`config.mk`:
```
export PLATFORM = ihp-sg13g2
export DESIGN_NAME = wb_trace_monitor
export DESIGN_NICKNAME = d
export VERILOG_FILES = /design/src/rtl/wb_trace_monitor_pkg.sv /design/src/rtl/wb_trace_monitor_trace_fifo.sv /design/src/rtl/wb_trace_monitor.sv
export SDC_FILE = /design/constraint.sdc
export NUM_CORES = 1
export LEC_CHECK = 0
export BUFFER_PORTS_ARGS = -buffer_cell sg13g2_buf_2
export CAP_MARGIN = 25
export CORE_MARGIN = 20
export CORE_UTILIZATION = 50
export CTS_CLUSTER_DIAMETER = 200
export DETAILED_ROUTE_END_ITERATION = 12
export PLACE_DENSITY_LB_ADDON = 0.15
export SETUP_SLACK_MARGIN = 0.5
export SYNTH_ARGS = -nofsm -noshare
export SYNTH_HDL_FRONTEND = slang
export SYNTH_HIERARCHICAL = 1
export SYNTH_SLANG_ARGS = --single-unit
```
`constraint.sdc`:
```
create_clock -name clk -period 2 [get_ports clk]
set_clock_uncertainty 0.15 [all_clocks]
set_input_delay 0.3 -clock clk [delete_from_list [all_inputs] [get_ports clk]]
set_output_delay 0.3 -clock clk [all_outputs]
set_load 0.1 [all_outputs]
```
`src/rtl/wb_trace_monitor_pkg.sv`:
```
// Shared definitions for the writeback trace monitor: FSM encoding and trace record layout.
package wb_trace_monitor_pkg;

   typedef enum logic [1:0] {
      ST_RUN   = 2'd0,
      ST_DRAIN = 2'd1,
      ST_DONE  = 2'd2
   } mon_state_e;

   localparam int RD_W = 5;

   // Record packs as {rd, data, pc} with pc in the low bits.
   function automatic int rec_w(input int data_w, input int pc_w);
      return RD_W + data_w + pc_w;
   endfunction

   function automatic int data_lsb(input int pc_w);
      return pc_w;
   endfunction

   function automatic int rd_lsb(input int data_w, input int pc_w);
      return data_w + pc_w;
   endfunction

endpackage

```
`src/rtl/wb_trace_monitor_trace_fifo.sv`:
```
// Synchronous show-ahead FIFO; the head entry is held in its own register.
module trace_fifo #(
   parameter int W     = 21,
   parameter int DEPTH = 8
) (
   input  logic         clk,
   input  logic         reset,
   input  logic         push,
   input  logic [W-1:0] wdata,
   input  logic         pop,
   output logic         valid,
   output logic [W-1:0] rdata,
   output logic         full,
   output logic         drop
);

   localparam int AW = $clog2(DEPTH);
   localparam logic [AW:0] PTR_ONE = {{AW{1'b0}}, 1'b1};

   logic [AW:0]  wr_ptr_q, wr_ptr_d;
   logic [AW:0]  rd_ptr_q, rd_ptr_d;
   logic [W-1:0] mem_q [DEPTH];
   logic [W-1:0] mem_d [DEPTH];
   logic [W-1:0] head_q, head_d;
   logic         empty;
   logic         pop_ok;
   logic         push_ok;

   assign empty = (wr_ptr_q == rd_ptr_q);
   assign full  = (wr_ptr_q[AW-1:0] == rd_ptr_q[AW-1:0]) && (wr_ptr_q[AW] != rd_ptr_q[AW]);
   assign valid = !empty;
   assign rdata = head_q;

   always_comb begin
      pop_ok   = pop && !empty;
      push_ok  = push && (!full || pop_ok);
      drop     = push && !push_ok;
      mem_d    = mem_q;
      wr_ptr_d = wr_ptr_q;
      rd_ptr_d = rd_ptr_q;
      if (push_ok) begin
         mem_d[wr_ptr_q[AW-1:0]] = wdata;
         wr_ptr_d                = wr_ptr_q + PTR_ONE;
      end
      if (pop_ok) begin
         rd_ptr_d = rd_ptr_q + PTR_ONE;
      end
      // Reading the post-write array covers the push-into-empty bypass.
      head_d = mem_d[rd_ptr_d[AW-1:0]];
   end

   always_ff @(posedge clk) begin
      if (!reset) begin
         wr_ptr_q <= '0;
         rd_ptr_q <= '0;
         head_q   <= '0;
         for (int i = 0; i < DEPTH; i++) begin
            mem_q[i] <= '0;
         end
      end else begin
         wr_ptr_q <= wr_ptr_d;
         rd_ptr_q <= rd_ptr_d;
         head_q   <= head_d;
         mem_q    <= mem_d;
      end
   end

endmodule

```
`src/rtl/wb_trace_monitor.sv`:
```
// Writeback trace monitor: records register-file writes, counts cycles/retires, detects program end.
//   state    | meaning
//   ST_RUN   | program executing; halt_req or cycle limit ends it
//   ST_DRAIN | halt seen; waiting for in-flight instructions to retire
//   ST_DONE  | finished; counters frozen, FIFO still poppable
module wb_trace_monitor
   import wb_trace_monitor_pkg::*;
#(
   parameter int DATA_W       = 8,
   parameter int PC_W         = 8,
   parameter int DEPTH        = 8,
   parameter int CNT_W        = 16,
   parameter int DRAIN_CYCLES = 3,
   parameter int MAX_CYCLES   = 1000
) (
   input  logic              clk,
   input  logic              reset,
   input  logic              wb_en,
   input  logic [4:0]        wb_rd,
   input  logic [DATA_W-1:0] wb_data,
   input  logic [PC_W-1:0]   wb_pc,
   input  logic              halt_req,
   input  logic              trace_rd,
   output logic              trace_valid,
   output logic [4:0]        trace_rd_addr,
   output logic [DATA_W-1:0] trace_data,
   output logic [PC_W-1:0]   trace_pc,
   output logic              fifo_full,
   output logic              overflow,
   output logic [CNT_W-1:0]  retired_count,
   output logic [CNT_W-1:0]  cycle_count,
   output logic              done,
   output logic              timeout
);

   localparam int REC_W    = rec_w(DATA_W, PC_W);
   localparam int DATA_LSB = data_lsb(PC_W);
   localparam int RD_LSB   = rd_lsb(DATA_W, PC_W);
   localparam int DRN_W    = (DRAIN_CYCLES < 3) ? 2 : $clog2(DRAIN_CYCLES + 1);

   localparam logic [CNT_W-1:0] CNT_ONE  = CNT_W'(1);
   localparam logic [CNT_W-1:0] CYC_LAST = CNT_W'(MAX_CYCLES - 1);
   localparam logic [DRN_W-1:0] DRN_LOAD = DRN_W'(DRAIN_CYCLES);
   localparam logic [DRN_W-1:0] DRN_ONE  = DRN_W'(1);
   localparam logic [DRN_W-1:0] DRN_TWO  = DRN_W'(2);

   mon_state_e       state_q, state_d;
   logic [DRN_W-1:0] drain_q, drain_d;
   logic [CNT_W-1:0] cycle_q, cycle_d;
   logic [CNT_W-1:0] retired_q, retired_d;
   logic             overflow_q, overflow_d;
   logic             timeout_q, timeout_d;

   logic             accept;
   logic             push;
   logic             fifo_drop;
   logic [REC_W-1:0] push_rec;
   logic [REC_W-1:0] head_rec;

   assign push_rec = {wb_rd, wb_data, wb_pc};

   trace_fifo #(
      .W     (REC_W),
      .DEPTH (DEPTH)
   ) u_trace_fifo (
      .clk   (clk),
      .reset (reset),
      .push  (push),
      .wdata (push_rec),
      .pop   (trace_rd),
      .valid (trace_valid),
      .rdata (head_rec),
      .full  (fifo_full),
      .drop  (fifo_drop)
   );

   always_comb begin
      state_d    = state_q;
      drain_d    = drain_q;
      cycle_d    = cycle_q;
      retired_d  = retired_q;
      overflow_d = overflow_q | fifo_drop;
      timeout_d  = timeout_q;

      accept = wb_en && (state_q != ST_DONE);
      push   = accept && (wb_rd != 5'd0);

      if (accept && (retired_q != '1)) begin
         retired_d = retired_q + CNT_ONE;
      end
      if ((state_q != ST_DONE) && (cycle_q != '1)) begin
         cycle_d = cycle_q + CNT_ONE;
      end

      case (state_q)
         ST_RUN: begin
            if (cycle_q == CYC_LAST) begin
               state_d   = ST_DONE;
               timeout_d = 1'b1;
            end else if (halt_req) begin
               state_d = ST_DRAIN;
               drain_d = DRN_LOAD;
            end
         end
         ST_DRAIN: begin
            drain_d = drain_q - DRN_ONE;
            if (cycle_q == CYC_LAST) begin
               state_d   = ST_DONE;
               timeout_d = 1'b1;
            end else if (drain_q <= DRN_TWO) begin
               // Terminal count: the decremented value reaches 1.
               state_d = ST_DONE;
            end
         end
         ST_DONE: begin
         end
         default: begin
            state_d = ST_RUN;
         end
      endcase
   end

   always_ff @(posedge clk) begin
      if (!reset) begin
         state_q    <= ST_RUN;
         drain_q    <= '0;
         cycle_q    <= '0;
         retired_q  <= '0;
         overflow_q <= 1'b0;
         timeout_q  <= 1'b0;
      end else begin
         state_q    <= state_d;
         drain_q    <= drain_d;
         cycle_q    <= cycle_d;
         retired_q  <= retired_d;
         overflow_q <= overflow_d;
         timeout_q  <= timeout_d;
      end
   end

   assign trace_rd_addr = head_rec[RD_LSB +: RD_W];
   assign trace_data    = head_rec[DATA_LSB +: DATA_W];
   assign trace_pc      = head_rec[PC_W-1:0];
   assign overflow      = overflow_q;
   assign retired_count = retired_q;
   assign cycle_count   = cycle_q;
   assign done          = (state_q == ST_DONE);
   assign timeout       = timeout_q;

endmodule
```
## Word level (Yosys, flattened, before mapping)

Cells that the tools add are included.
W data, S select, Z words.

| storage, ports and cells | value |
|---|---|
| register bits | 235 |
| input port bits | 26 |
| word-level logic and storage cells | 80 |

| cells by class | value |
|---|---|
| $add $sub $neg | 5 |
| $lt $le $gt $ge | 4 |
| equality and inequality tests | 13 |
| muxes and demuxes | 16 |
| bitwise logic cells | 4 |
| reduce and logical (&&, ||, !) cells | 20 |

Operator list:

| operator | number |
|---|---|
| $bwmux W168 | 1 |
| $mux W168 | 1 |
| $bmux W21 S3 | 1 |
| $demux W21 S3 | 1 |
| $mux W21 | 3 |
| $add A16 B1 Y16 const B | 2 |
| $ne A16 B16 Y1 const B | 2 |
| $eq A16 B10 Y1 const B | 1 |
| $mux W2 | 6 |
| $logic_and A1 B1 Y1 | 9 |
| $add A4 B1 Y4 const B | 2 |
| $ge A4 B4 Y1 const B | 2 |
| $not A3 Y4 | 2 |
| $ne A2 B2 Y1 const B | 3 |
| $ne A3 B3 Y1 const B | 2 |
| $pmux W2 S3 | 1 |
| $reduce_and A3 Y1 | 2 |
| $reduce_bool A5 Y1 | 1 |
| $eq A4 B4 Y1 | 1 |
| $lt A4 B1 Y1 const B | 1 |
| $pmux W2 S2 | 1 |
| $eq A3 B3 Y1 | 1 |
| $logic_not A1 Y1 | 3 |
| $mux W3 | 1 |
| 12 further kinds | 12 |

## Depth between registers and ports, before layout

Gate-level depths: netlist of the first run.

| logic depth | value |
|---|---|
| depth in word-level cells | 10 |
| depth in mapped cells | 15 |

## Cells and area by module

The synthesis of the first run kept the hierarchy.

By module, submodules not included:

| module | times used | cells an instance | area an instance (um2) | seq. area each (um2) |
|---|---|---|---|---|
| trace_fifo | 1 | 1,439 | 21,124.8 | 9,650.8 |
| wb_trace_monitor | 1 | 244 | 3,828.4 | 1,861.6 |

## Worst setup path before layout of the first run

No wires, ideal clock.

| timing | value |
|---|---|
| path kind | reg2reg |
| start | reg state_q[0] |
| end | reg u_trace_fifo.head_q[10], in the netlist u_trace_fifo/rdata[10] |
| arrival time | 1.766 ns |
| slack | -0.043 ns |
| cell stages (with the launch flop) | 16 |
| path buffers | 5 |
| cell sequence | dfrbpq_1 nand2b_1 buf_1 nand2_1 a21oi_1 nor2b_1 buf_1 and3_1 buf_1 o21ai_1 buf_1 buf_1 a22oi_1 mux2_1 o21ai_1 nand3b_1 |

| between the ends | value |
|---|---|
| word-level cells in the longest chain between the ends | 8 |

Ends and longest elaborated chain:

| element | RTL line | RTL |
|---|---|---|
| from (decl) | wb_trace_monitor.sv:47 | `mon_state_e state_q, state_d;` |
| from (signal assigned) | wb_trace_monitor.sv:132 | `state_q <= state_d;` |
| $ne A2 B2 Y1 | wb_trace_monitor.sv:85 | `accept = wb_en && (state_q != ST_DONE);` |
| $logic_and A1 B1 Y1 | wb_trace_monitor.sv:85 |  |
| $logic_and A1 B1 Y1 | wb_trace_monitor.sv:86 | `push = accept && (wb_rd != 5'd0);` |
| net push | wb_trace_monitor.sv:55 | `logic push;` |
| $logic_and A1 B1 Y1 | wb_trace_monitor_trace_fifo.sv:36 | `push_ok = push && (!full \|\| pop_ok);` |
| $mux W168 | wb_trace_monitor_trace_fifo.sv:41 | `if (push_ok) begin` |
| $bmux W21 S3 | wb_trace_monitor_trace_fifo.sv:49 | `head_d = mem_d[rd_ptr_d[AW-1:0]];` |
| $mux W21 (not written as such) (2 in a row) | wb_trace_monitor_trace_fifo.sv:49 |  |
| to (signal assigned) | wb_trace_monitor_trace_fifo.sv:56 | `head_q <= '0;` |
| to (signal assigned) | wb_trace_monitor_trace_fifo.sv:63 | `head_q <= head_d;` |
| to (decl) | wb_trace_monitor_trace_fifo.sv:24 | `logic [W-1:0] head_q, head_d;` |

The timed path passes the listed nets, and every way through them passes these cells. The select of a mux whose other input is x is not followed.
A chain may end at the register's enable or synchronous reset.

## Final worst setup path of the first run

| timing | value |
|---|---|
| start | reg state_q[0] |
| end | reg u_trace_fifo.head_q[7], in the netlist u_trace_fifo/rdata[7] |

The elaborated chain is that of the path after synthesis.

==> results.sh, run 1 <==
export IMPL_areaGrowthSynthToFinish_pct=41.5
export IMPL_use_metal4_pct=0.489
export IMPL_clkPwrFrac_pct=32.0
export IMPL_dieArea_um2=69400
export IMPL_drv_fanout=0
export IMPL_period_minus_slack_ns=1.96
export IMPL_synth_cell_types=37
export IMPL_drc=0
export IMPL_cp_data_required_time_ns=2.02
export IMPL_via_per_inst=6.17
export IMPL_io_pins=84
export IMPL_swShare_pct=21.9
export IMPL_grt_use_metal3_pct=17.6
export IMPL_fin_nets=2411
export IMPL_status="complete, no violations"
export IMPL_ys_seq_elements=235
export IMPL_cts_tree="built"
export IMPL_busiest_layer="Metal2"
export IMPL_cts_root_buffer="buf_8"
export IMPL_hold_buffers=0
export IMPL_clk_pin_slew_ns=0.03
export IMPL_cp_top_family="compound AO/OA/AOI/OAI gates"
export IMPL_avgSynthCellArea_um2=14.8
export IMPL_htree_levels=3
export IMPL_antenna_found_initial=0
export IMPL_crit_arrival_ns=1.98
export IMPL_switchingPower_uw=2870
export IMPL_grt_setup_unrepaired="yes"
export IMPL_wire_per_inst_um=26.8
export IMPL_crit_path_max_incr_delay_ns=0.25
export IMPL_hold_violations=0
export IMPL_hold_class="in -> reg"
export IMPL_cts_buffers=39
export IMPL_gr_total_overflow=0
export IMPL_internal_power_uw=10200
export IMPL_grt_pass1_vias=13900
export IMPL_die_x_um=263
export IMPL_synth_mux_area_share_pct=2.62
export IMPL_power_density_nw_per_um2=371
export IMPL_synth_compound_area_share_pct=20.9
export IMPL_slowest_stage="a221oi_1"
export IMPL_p_total_uw=13100
export IMPL_clock_path_buffers=3
export IMPL_crit_chain="nand2b_2 > nand2_2 > a21oi_2 > nor2b_2 > buf_2 > nand2_2 > a21oi_2 > buf_8 > buf_8 > nor2_1 > a221oi_1 > a22oi_1 > nand3b_1"
export IMPL_mostFrequentLayoutCells="buf_1 (294), tiehi (235), dfrbpq_1 (201)"
export IMPL_holdCritStartpoint="halt_req"
export IMPL_final_common_cell="buf_1"
export IMPL_ant_nets=0
export IMPL_yosysWarnings=4
export IMPL_vias=14700
export IMPL_combPwrFrac_pct=16.6
export IMPL_diodes=0
export IMPL_hpwlAfterDp_mm=45.4
export IMPL_path_max_fanout=6
export IMPL_insertion_delay_ns=0.30
export IMPL_path_buf_inv=3
export IMPL_drive_gt1_share_pct=23.8
export IMPL_cap_violations=0
export IMPL_start_util_pct=51.0
export IMPL_ys_flop_type="dfrbpq_1"
export IMPL_row_count=58
export IMPL_path_depth=13
export IMPL_peakVddDrop_mv=20.9
export IMPL_tightest_slew_ns=0.315
export IMPL_cp_startpoint="state_q[0]$_SDFFE_PN0P_"
export IMPL_r2r_start="state_q[0]$_SDFFE_PN0P_"
export IMPL_max_slew_margin_pct=87.4
export IMPL_slew_viol_final=0
export IMPL_place_congestion=0.536
export IMPL_final_area_um2=35300
export IMPL_fin_ws_ns=0.0382
export IMPL_dieHeight_um=263
export IMPL_ys_seq_area_share_pct=46.1
export IMPL_grt_usage_pct=11.2
export IMPL_start_kind="flop"
export IMPL_cts_sinks=235
export IMPL_p_leak_uw=1.13
export IMPL_endpoint="u_trace_fifo/rdata[7]$_SDFF_PN0_"
export IMPL_synthCells=1683
export IMPL_period_share_pct=98.1
export IMPL_r2r_end="u_trace_fifo/rdata[7]$_SDFF_PN0_"
export IMPL_firstDrtPassIters=5
export IMPL_post_route_util_pct=72.1
export IMPL_synth_comb_area_leader="compound AO/OA/AOI/OAI gates"
export IMPL_num_fill_cells=2215
export IMPL_rr_worst_depth=13
export IMPL_postPlaceCellArea_um2=29300
export IMPL_seqPwrFrac_pct=51.4
export IMPL_yosys_area_share_simple_pct=20.8
export IMPL_drt_iter0_markers=1111
export IMPL_reg2reg_setup_slack_ns=0.04
export IMPL_setup_violations=0
export IMPL_critPathKind="reg -> reg"
export IMPL_core_um2=48900
export IMPL_synth_xor_area_share_pct=0.698
export IMPL_synth_area_um2=25000
export IMPL_use_metal2_pct=28.0
export IMPL_n_tap_cell=0
export IMPL_port_buffers=83
export IMPL_grt_max_degree=9
export IMPL_fmax_ghz=0.510
export IMPL_worst_setup_path_end_kind="flop"
export IMPL_grt_pass1_wl_mm=92.8
export IMPL_drt_wl_total_mm=63.9
export IMPL_place_ws_ns=-0.207
-- worst min-delay path by stage --
| stage | endpoint | cells past startpoint |
|---|---|---|
| finish | drain_q[0]$_SDFFE_PN0P_ | 3 |
| CTS | drain_q[0]$_SDFFE_PN0P_ | 3 |
| global route | drain_q[0]$_SDFFE_PN0P_ | 3 |
| global placement | timeout$_SDFFE_PN0P_ | 2 |
| floorplan | u_trace_fifo/mem_q[42]$_SDFF_PN0_ | 2 |
| detailed placement | u_trace_fifo/mem_q[59]$_SDFF_PN0_ | 2 |
-- kinds of logic after synthesis --
kind of cell	Yosys count
AND/OR/NAND/NOR	589
AO/OA/AOI/OAI	526
buffers and inverters	283
flip-flops	235
multiplexers	36
XOR/XNOR	12
other	2
-- layer usage --
| metal | routed length (um) | vias up |
|---|---|---|
| Metal1 | - | 7205 |
| Metal2 | 32000 | 6791 |
| Metal3 | 27100 | 716 |
| Metal4 | 4770 | 2 |
| Metal5 | 23 | - |
-- synthesized netlist by cell type, types with 9 or more instances --
cell type,count,area (um^2)
nor2_1,167,1210
a21oi_1,240,2180
nor4_1,15,163
a221oi_1,46,668
and3_1,44,559
nand3b_1,26,330
nand2_1,136,987
mux2_1,35,635
dfrbpq_1,235,11500
inv_1,109,593
o21ai_1,132,1200
and2_1,63,572
buf_2,17,154
nor3_1,27,245
nand3_1,49,445
nand2b_1,27,245
buf_1,133,965
nand4_1,9,98.0
a22oi_1,104,1130
buf_8,15,354
-- power groups by stage --
stage	combinational [uW]	sequential, uW	clock [uW]
finish	2180	6730	4190
global placement	1600	6770	0
detailed placement	1620	6780	0
floorplan	825	7120	0
CTS	1840	6730	4210
global route	2290	6740	4390
-- tightest hold or removal path, cell delays in order --
cell and delay, ns:
buf_2 0.06, nand3b_1 0.04, o21ai_1 0.05
-- state kept, by name, indices dropped and copies added, names as in the netlist, 2 cells and up --
register	count
cycle_count	16
drain_q	2
retired_count	16
state_q	2
u_trace_fifo/mem_q	168
u_trace_fifo/rd_ptr_q	4
u_trace_fifo/rdata	21
u_trace_fifo/wr_ptr_q	4
-- timing repair --
action                                  4_1_cts  5_1_grt
setup buffers                                77       77
endpoints found under the setup margin      217      227
hold endpoints to repair                      0        0
pin swaps                                    64      134
resized for setup                           191      257
-- area by class of cell --
type / instances / area [um^2] / area share, %
inverters: 111 / 635 / 1.80
multi-input cells: 1163 / 12100 / 34.2
repair buffers: 600 / 7610 / 21.6
clock buffers: 42 / 1710 / 4.84
flip-flops and latches: 235 / 11600 / 32.8
tie cells: 235 / 1710 / 4.83
-- through the flow --
stage,cells,setup TNS [ns],hold slack (ns)
after floorplan,1916,0,0.128
after global routing,2386,-0.190,0.0217
after detailed placement,2190,-3.01,0.138
after global placement,2190,-2.19,0.131
final,2386,0,0.0422
after CTS,2309,0,0.0171
Note: power is estimated with default switching activity, not from simulation.
==> inputs of run 2 (changes only) <==
--- a/config.mk
+++ b/config.mk
@@ -11,6 +11,7 @@
 export CORE_UTILIZATION = 50
 export CTS_CLUSTER_DIAMETER = 200
 export DETAILED_ROUTE_END_ITERATION = 12
+export GPL_TIMING_DRIVEN = 0
 export PLACE_DENSITY_LB_ADDON = 0.15
 export SETUP_SLACK_MARGIN = 0.5
 export SYNTH_ARGS = -nofsm -noshare
==> run 2 against run 1 <==
The flow now finishes with violations (negative setup slack). Via count is 1.4% lower. Fmax down 15%. Setup slack lost 0.35 ns. Clock-buffer cell count is the same. Worst hold slack better by 0.0053 ns. Sequential power about the same. Wire length up 11%. Register-to-register slack worse by 0.35 ns. Sequential cell count unchanged. Global-route usage grew 1.6 points. Largest cell class unchanged. Largest power group unchanged.
==> results.sh, run 2 (synthesis gave the netlist of run 1 again) <==
export IMPL_status="finished with violations"
export IMPL_violations="negative setup slack"
export IMPL_firstDrtPassIters=5
export IMPL_port_buffers=67
export IMPL_ant_nets=0
export IMPL_fin_ws_ns=-0.314
export IMPL_clock_path_buffers=3
export IMPL_worst_setup_path_end_kind="flop"
export IMPL_cts_root_buffer="buf_8"
export IMPL_start_kind="flop"
export IMPL_fin_setup_tns_ns=-6.98
export IMPL_final_common_cell="buf_1"
export IMPL_critPathKind="reg -> reg"
export IMPL_diodes=0
export IMPL_n_tap_cell=0
export IMPL_max_slew_margin_pct=83.3
export IMPL_hold_class="in -> reg"
export IMPL_io_pins=84
export IMPL_hold_violations=0
export IMPL_grt_pass1_wl_mm=103
export IMPL_p_leak_uw=1.20
export IMPL_num_fill_cells=2299
export IMPL_cap_violations=0
export IMPL_grt_pass1_vias=13900
export IMPL_place_congestion=0.539
export IMPL_dieHeight_um=263
export IMPL_dieArea_um2=69400
export IMPL_rr_worst_depth=17
export IMPL_hold_depth=3
export IMPL_vias=14500
export IMPL_areaGrowthSynthToFinish_pct=35.5
export IMPL_gr_total_overflow=0
export IMPL_drc=0
export IMPL_crit_arrival_ns=2.29
export IMPL_top_register="u_trace_fifo/mem_q"
export IMPL_antenna_found_initial=0
export IMPL_grt_max_degree=9
export IMPL_htree_levels=3
export IMPL_period_minus_slack_ns=2.31
export IMPL_drt_wl_total_mm=70.8
export IMPL_cts_tree="built"
export IMPL_drive_gt1_share_pct=21.2
export IMPL_drt_iter0_markers=1030
export IMPL_fmax_ghz=0.432
export IMPL_setup_violations=55
export IMPL_drv_fanout=0
export IMPL_cts_buffers=39
export IMPL_die_x_um=263
export IMPL_hpwlAfterDp_mm=53.5
export IMPL_peakVddDrop_mv=10.7
export IMPL_fin_nets=2305
export IMPL_regArea_um2=11600
export IMPL_path_max_fanout=8
export IMPL_power_density_nw_per_um2=386
export IMPL_period_share_pct=116
export IMPL_tightest_slew_ns=0.419
export IMPL_start_util_pct=51.0
export IMPL_cp_data_required_time_ns=1.98
export IMPL_row_count=58
export IMPL_p_total_uw=13000
export IMPL_core_um2=48900
export IMPL_grt_usage_pct=12.9
export IMPL_slew_viol_final=0
export IMPL_largest_reg_flops=168
export IMPL_cts_sinks=235
export IMPL_multi_input_area_um2=11900
export IMPL_insertion_delay_ns=0.30
export IMPL_grt_setup_unrepaired="yes"
export IMPL_mostFrequentLayoutCells="buf_1 (239), tiehi (235), dfrbpq_1 (206)"
export IMPL_clk_pin_slew_ns=0.02
export IMPL_wire_per_inst_um=31.1
export IMPL_hold_buffers=0
export IMPL_via_per_inst=6.36
-- run 2: changes by cell type in the layout (fill, tap and decap cells not counted), sizes merged --
| cell | before | now |
|---|---|---|
| buf | 642 | 536 |
-- run 2: report_power, final --
| part | internal [uW] | switching (uW) | total [uW] |
|---|---|---|---|
| clock | 2720 | 1470 | 4190 |
| combinational | 772 | 1370 | 2150 |
| sequential | 6650 | 57.6 | 6710 |
-- run 2: final timing paths --
path | startpoint | slack, ns | endpoint
setup / recovery | state_q[0]$_SDFFE_PN0P_ | -0.31 | u_trace_fifo/rdata[20]$_SDFF_PN0_
hold / removal | halt_req | 0.05 | drain_q[0]$_SDFFE_PN0P_
setup reg to reg | state_q[0]$_SDFFE_PN0P_ | -0.31 | u_trace_fifo/rdata[20]$_SDFF_PN0_
hold reg to reg | u_trace_fifo/mem_q[46]$_SDFF_PN0_ | 0.14 | u_trace_fifo/mem_q[46]$_SDFF_PN0_
-- run 2: through the flow --
stage               std cells  hold slack [ns]  setup WS [ns]  util [%]  cell area [um^2]
finish                   2280           0.0476         -0.314      69.1             33800
global route             2280           0.0244         -0.376      69.1             33800
CTS                      2240           0.0208         -0.317      66.2             32400
detailed placement       2142            0.139          -1.21      59.0             28900
global placement         1983            0.127         -0.507      56.7             27700
floorplan                1916            0.128          0.155         -             27100
-- run 2: cell type report --
| class | count | area share, % |
|---|---|---|
| Tie cell | 235 | 5.04 |
| Inverter | 111 | 1.81 |
| Multi-Input combinational cell | 1163 | 35.2 |
| Clock buffer | 42 | 5.06 |
| Timing Repair Buffer | 322 | 12.0 |
| Buffer | 172 | 6.63 |
| Sequential cell | 235 | 34.2 |
-- run 2: worst max-delay path, stage by stage (launching register included) --
cell and delay, ns:
dfrbpq_2 0.19, nand2b_2 0.11, buf_8 0.09, buf_16 0.06, nand2_2 0.04, a21oi_2 0.11
nor2b_2 0.14, buf_2 0.09, buf_8 0.08, and3_1 0.11, buf_2 0.08, o21ai_1 0.07
buf_4 0.11, buf_1 0.11, a22oi_1 0.12, mux2_1 0.13, o21ai_1 0.11, nand3b_1 0.23
-- run 2: what timing repair did --
action / in CTS / in global routing
gates resized for setup: 232 / 181
pin swaps: 74 / 85
setup endpoints to repair: 211 / 221
setup buffers: 56 / 40
-- run 2: layer usage --
layer	wire length (um)	GRT usage (%)	part of all wire [%]
Metal5	308	0.130	0.43
Metal2	32500	29.6	46
Metal3	32000	21.4	45
Metal4	5950	1.28	8.4
==> inputs of run 3 (changes only) <==
==> constraint.sdc (replaced) <==
create_clock -name clk -period 2 [get_ports clk]
set_clock_uncertainty 0.15 [all_clocks]
set_input_delay 0.4 -clock clk [delete_from_list [all_inputs] [get_ports clk]]
set_output_delay 0.4 -clock clk [all_outputs]
set_load 0.1 [all_outputs]
==> run 3 against run 2 <==
The flow still finishes with violations (negative setup slack). Power grew 0.86%. Via count is 3.3% higher. Combinational power increased by 6%. Non-clock buffer count up 57. Critical path depth rose by 1. Final cell count rose by 2.5%. Setup slack better by 0.0056 ns. Design area up 2.5%. Sequential power is essentially flat. First-iteration DRC count up 13%. Clock power about the same. Die area is the same. Critical endpoint is now u_trace_fifo/rdata[14]$_SDFF_PN0_. Highest routed layer unchanged.
==> results.sh, run 3 (synthesis gave the netlist of run 1 again) <==
export IMPL_status="finished with violations"
export IMPL_violations="negative setup slack"
export IMPL_n_tap_cell=0
export IMPL_grt_pass1_vias=14300
export IMPL_dr_wl_metal3_mm=30.1
export IMPL_insertion_delay_ns=0.30
export IMPL_slew_viol_final=0
export IMPL_fin_ws_ns=-0.308
export IMPL_final_common_cell="buf_1"
export IMPL_firstDrtPassIters=5
export IMPL_fin_nets=2362
export IMPL_htree_levels=3
export IMPL_worst_setup_path_end_kind="flop"
export IMPL_fin_setup_tns_ns=-10.09
export IMPL_setup_violations=88
export IMPL_crit_arrival_ns=2.32
export IMPL_cts_sinks=235
export IMPL_max_slew_margin_pct=81.4
export IMPL_dp_cells=2142
export IMPL_wirelength_metal2_mm=34.4
export IMPL_start_kind="flop"
export IMPL_stdcell_count=2337
export IMPL_gr_total_overflow=0
export IMPL_wl_metal4_mm=6.65
export IMPL_place_congestion=0.545
export IMPL_critPathKind="reg -> reg"
export IMPL_grt_usage_pct=13.1
export IMPL_dieArea_um2=69400
export IMPL_row_count=58
export IMPL_place_ws_ns=-1.09
export IMPL_ant_nets=0
export IMPL_clk_pin_slew_ns=0.03
export IMPL_clock_path_buffers=3
export IMPL_power_density_nw_per_um2=380
export IMPL_core_um2=48900
export IMPL_vias=15000
export IMPL_via_per_inst=6.41
export IMPL_hold_class="in -> reg"
export IMPL_port_buffers=67
export IMPL_grt_max_degree=9
export IMPL_cts_buffers=39
export IMPL_grt_pass1_wl_mm=105
export IMPL_diodes=0
export IMPL_drv_fanout=0
export IMPL_hold_violations=0
export IMPL_hold_buffers=0
export IMPL_cp_data_required_time_ns=2.01
export IMPL_cts_root_buffer="buf_8"
export IMPL_areaGrowthSynthToFinish_pct=38.9
export IMPL_cts_tree="built"
export IMPL_period_minus_slack_ns=2.31
export IMPL_drive_gt1_share_pct=23.4
export IMPL_start_util_pct=51.0
export IMPL_largest_reg_flops=168
export IMPL_mostFrequentLayoutCells="buf_1 (258), tiehi (235), dfrbpq_1 (202)"
export IMPL_tightest_slew_ns=0.468
export IMPL_cap_violations=0
export IMPL_wire_per_inst_um=30.5
export IMPL_path_max_fanout=6
export IMPL_die_x_um=263
export IMPL_p_total_uw=13200
export IMPL_drt_iter0_markers=1161
export IMPL_top_register="u_trace_fifo/mem_q"
export IMPL_period_share_pct=115
export IMPL_dieHeight_um=263
export IMPL_num_fill_cells=2266
export IMPL_grt_setup_unrepaired="yes"
export IMPL_antenna_found_initial=0
export IMPL_peakVddDrop_mv=8.67
export IMPL_hpwlAfterDp_mm=52.9
export IMPL_io_pins=84
export IMPL_drt_wl_total_mm=71.3
export IMPL_fmax_ghz=0.433
export IMPL_drc=0
export IMPL_p_leak_uw=1.16
-- run 3: changes by cell type in the layout (fill, tap and decap cells not counted), sizes merged --
cell	change
buf	+57
-- run 3: worst max-delay path, stage by stage (launching register included) --
cell      delay (ns)
dfrbpq_2        0.18
nand2b_2        0.10
buf_8           0.08
buf_16          0.06
nand2_2         0.04
a21oi_2         0.12
nor2b_2         0.14
buf_2           0.09
buf_8           0.07
and3_1          0.11
buf_2           0.09
o21ai_1         0.05
buf_2           0.11
buf_8           0.09
buf_16          0.07
a22oi_1         0.13
mux2_1          0.15
o21ai_1         0.16
nand3b_1        0.15
-- run 3: metrics by stage --
stage / area (um^2) / hold slack [ns] / util, %
after global routing: 34700 / 0.112 / 70.8
after global placement: 27800 / 0.125 / 56.7
after detailed placement: 28900 / 0.141 / 59.1
after CTS: 33700 / 0.115 / 68.9
after floorplan: 27100 / 0.128 / -
final: 34700 / 0.138 / 70.8
-- run 3: area by class of cell --
cell class | count | area (um^2) | area share [%]
Buffer | 172 | 2400 | 6.93
Tie cell | 235 | 1710 | 4.92
Inverter | 111 | 621 | 1.79
Clock buffer | 42 | 1710 | 4.93
Multi-Input combinational cell | 1163 | 12100 | 34.9
Timing Repair Buffer | 379 | 4560 | 13.2
Sequential cell | 235 | 11600 | 33.4
-- run 3: repair_timing --
| action | 4_1_cts | 5_1_grt |
|---|---|---|
| resized for setup | 364 | 125 |
| pin swaps | 117 | 72 |
| endpoints found under the setup margin | 212 | 231 |
| setup buffers | 116 | 37 |
| gates cloned | 0 | 0 |
-- run 3: where the power goes --
part / switching (uW) / internal, uW
Clock: 1450 / 2720
Sequential: 58.6 / 6650
Combinational: 1400 / 867
Total: 2920 / 10200
-- run 3: layer usage --
layer / part of all wire, % / up-vias / global-route usage, %
Metal1: - / 7104 / -
Metal2: 48 / 6952 / 32.7
Metal3: 42 / 907 / 20.1
Metal4: 9.3 / 24 / 1.01
Metal5: 0.21 / - / 0
-- run 3: worst paths after layout --
path                                       from                                     to  slack [ns]  cells after the start
setup / recovery        state_q[0]$_SDFFE_PN0P_      u_trace_fifo/rdata[14]$_SDFF_PN0_       -0.31                     18
setup reg to reg        state_q[0]$_SDFFE_PN0P_      u_trace_fifo/rdata[14]$_SDFF_PN0_       -0.31                     18
hold reg to reg   retired_count[5]$_SDFFE_PN0P_          retired_count[5]$_SDFFE_PN0P_        0.15                      2
hold / removal                            reset  u_trace_fifo/rd_ptr_q[3]$_SDFFE_PN0P_        0.14                      2
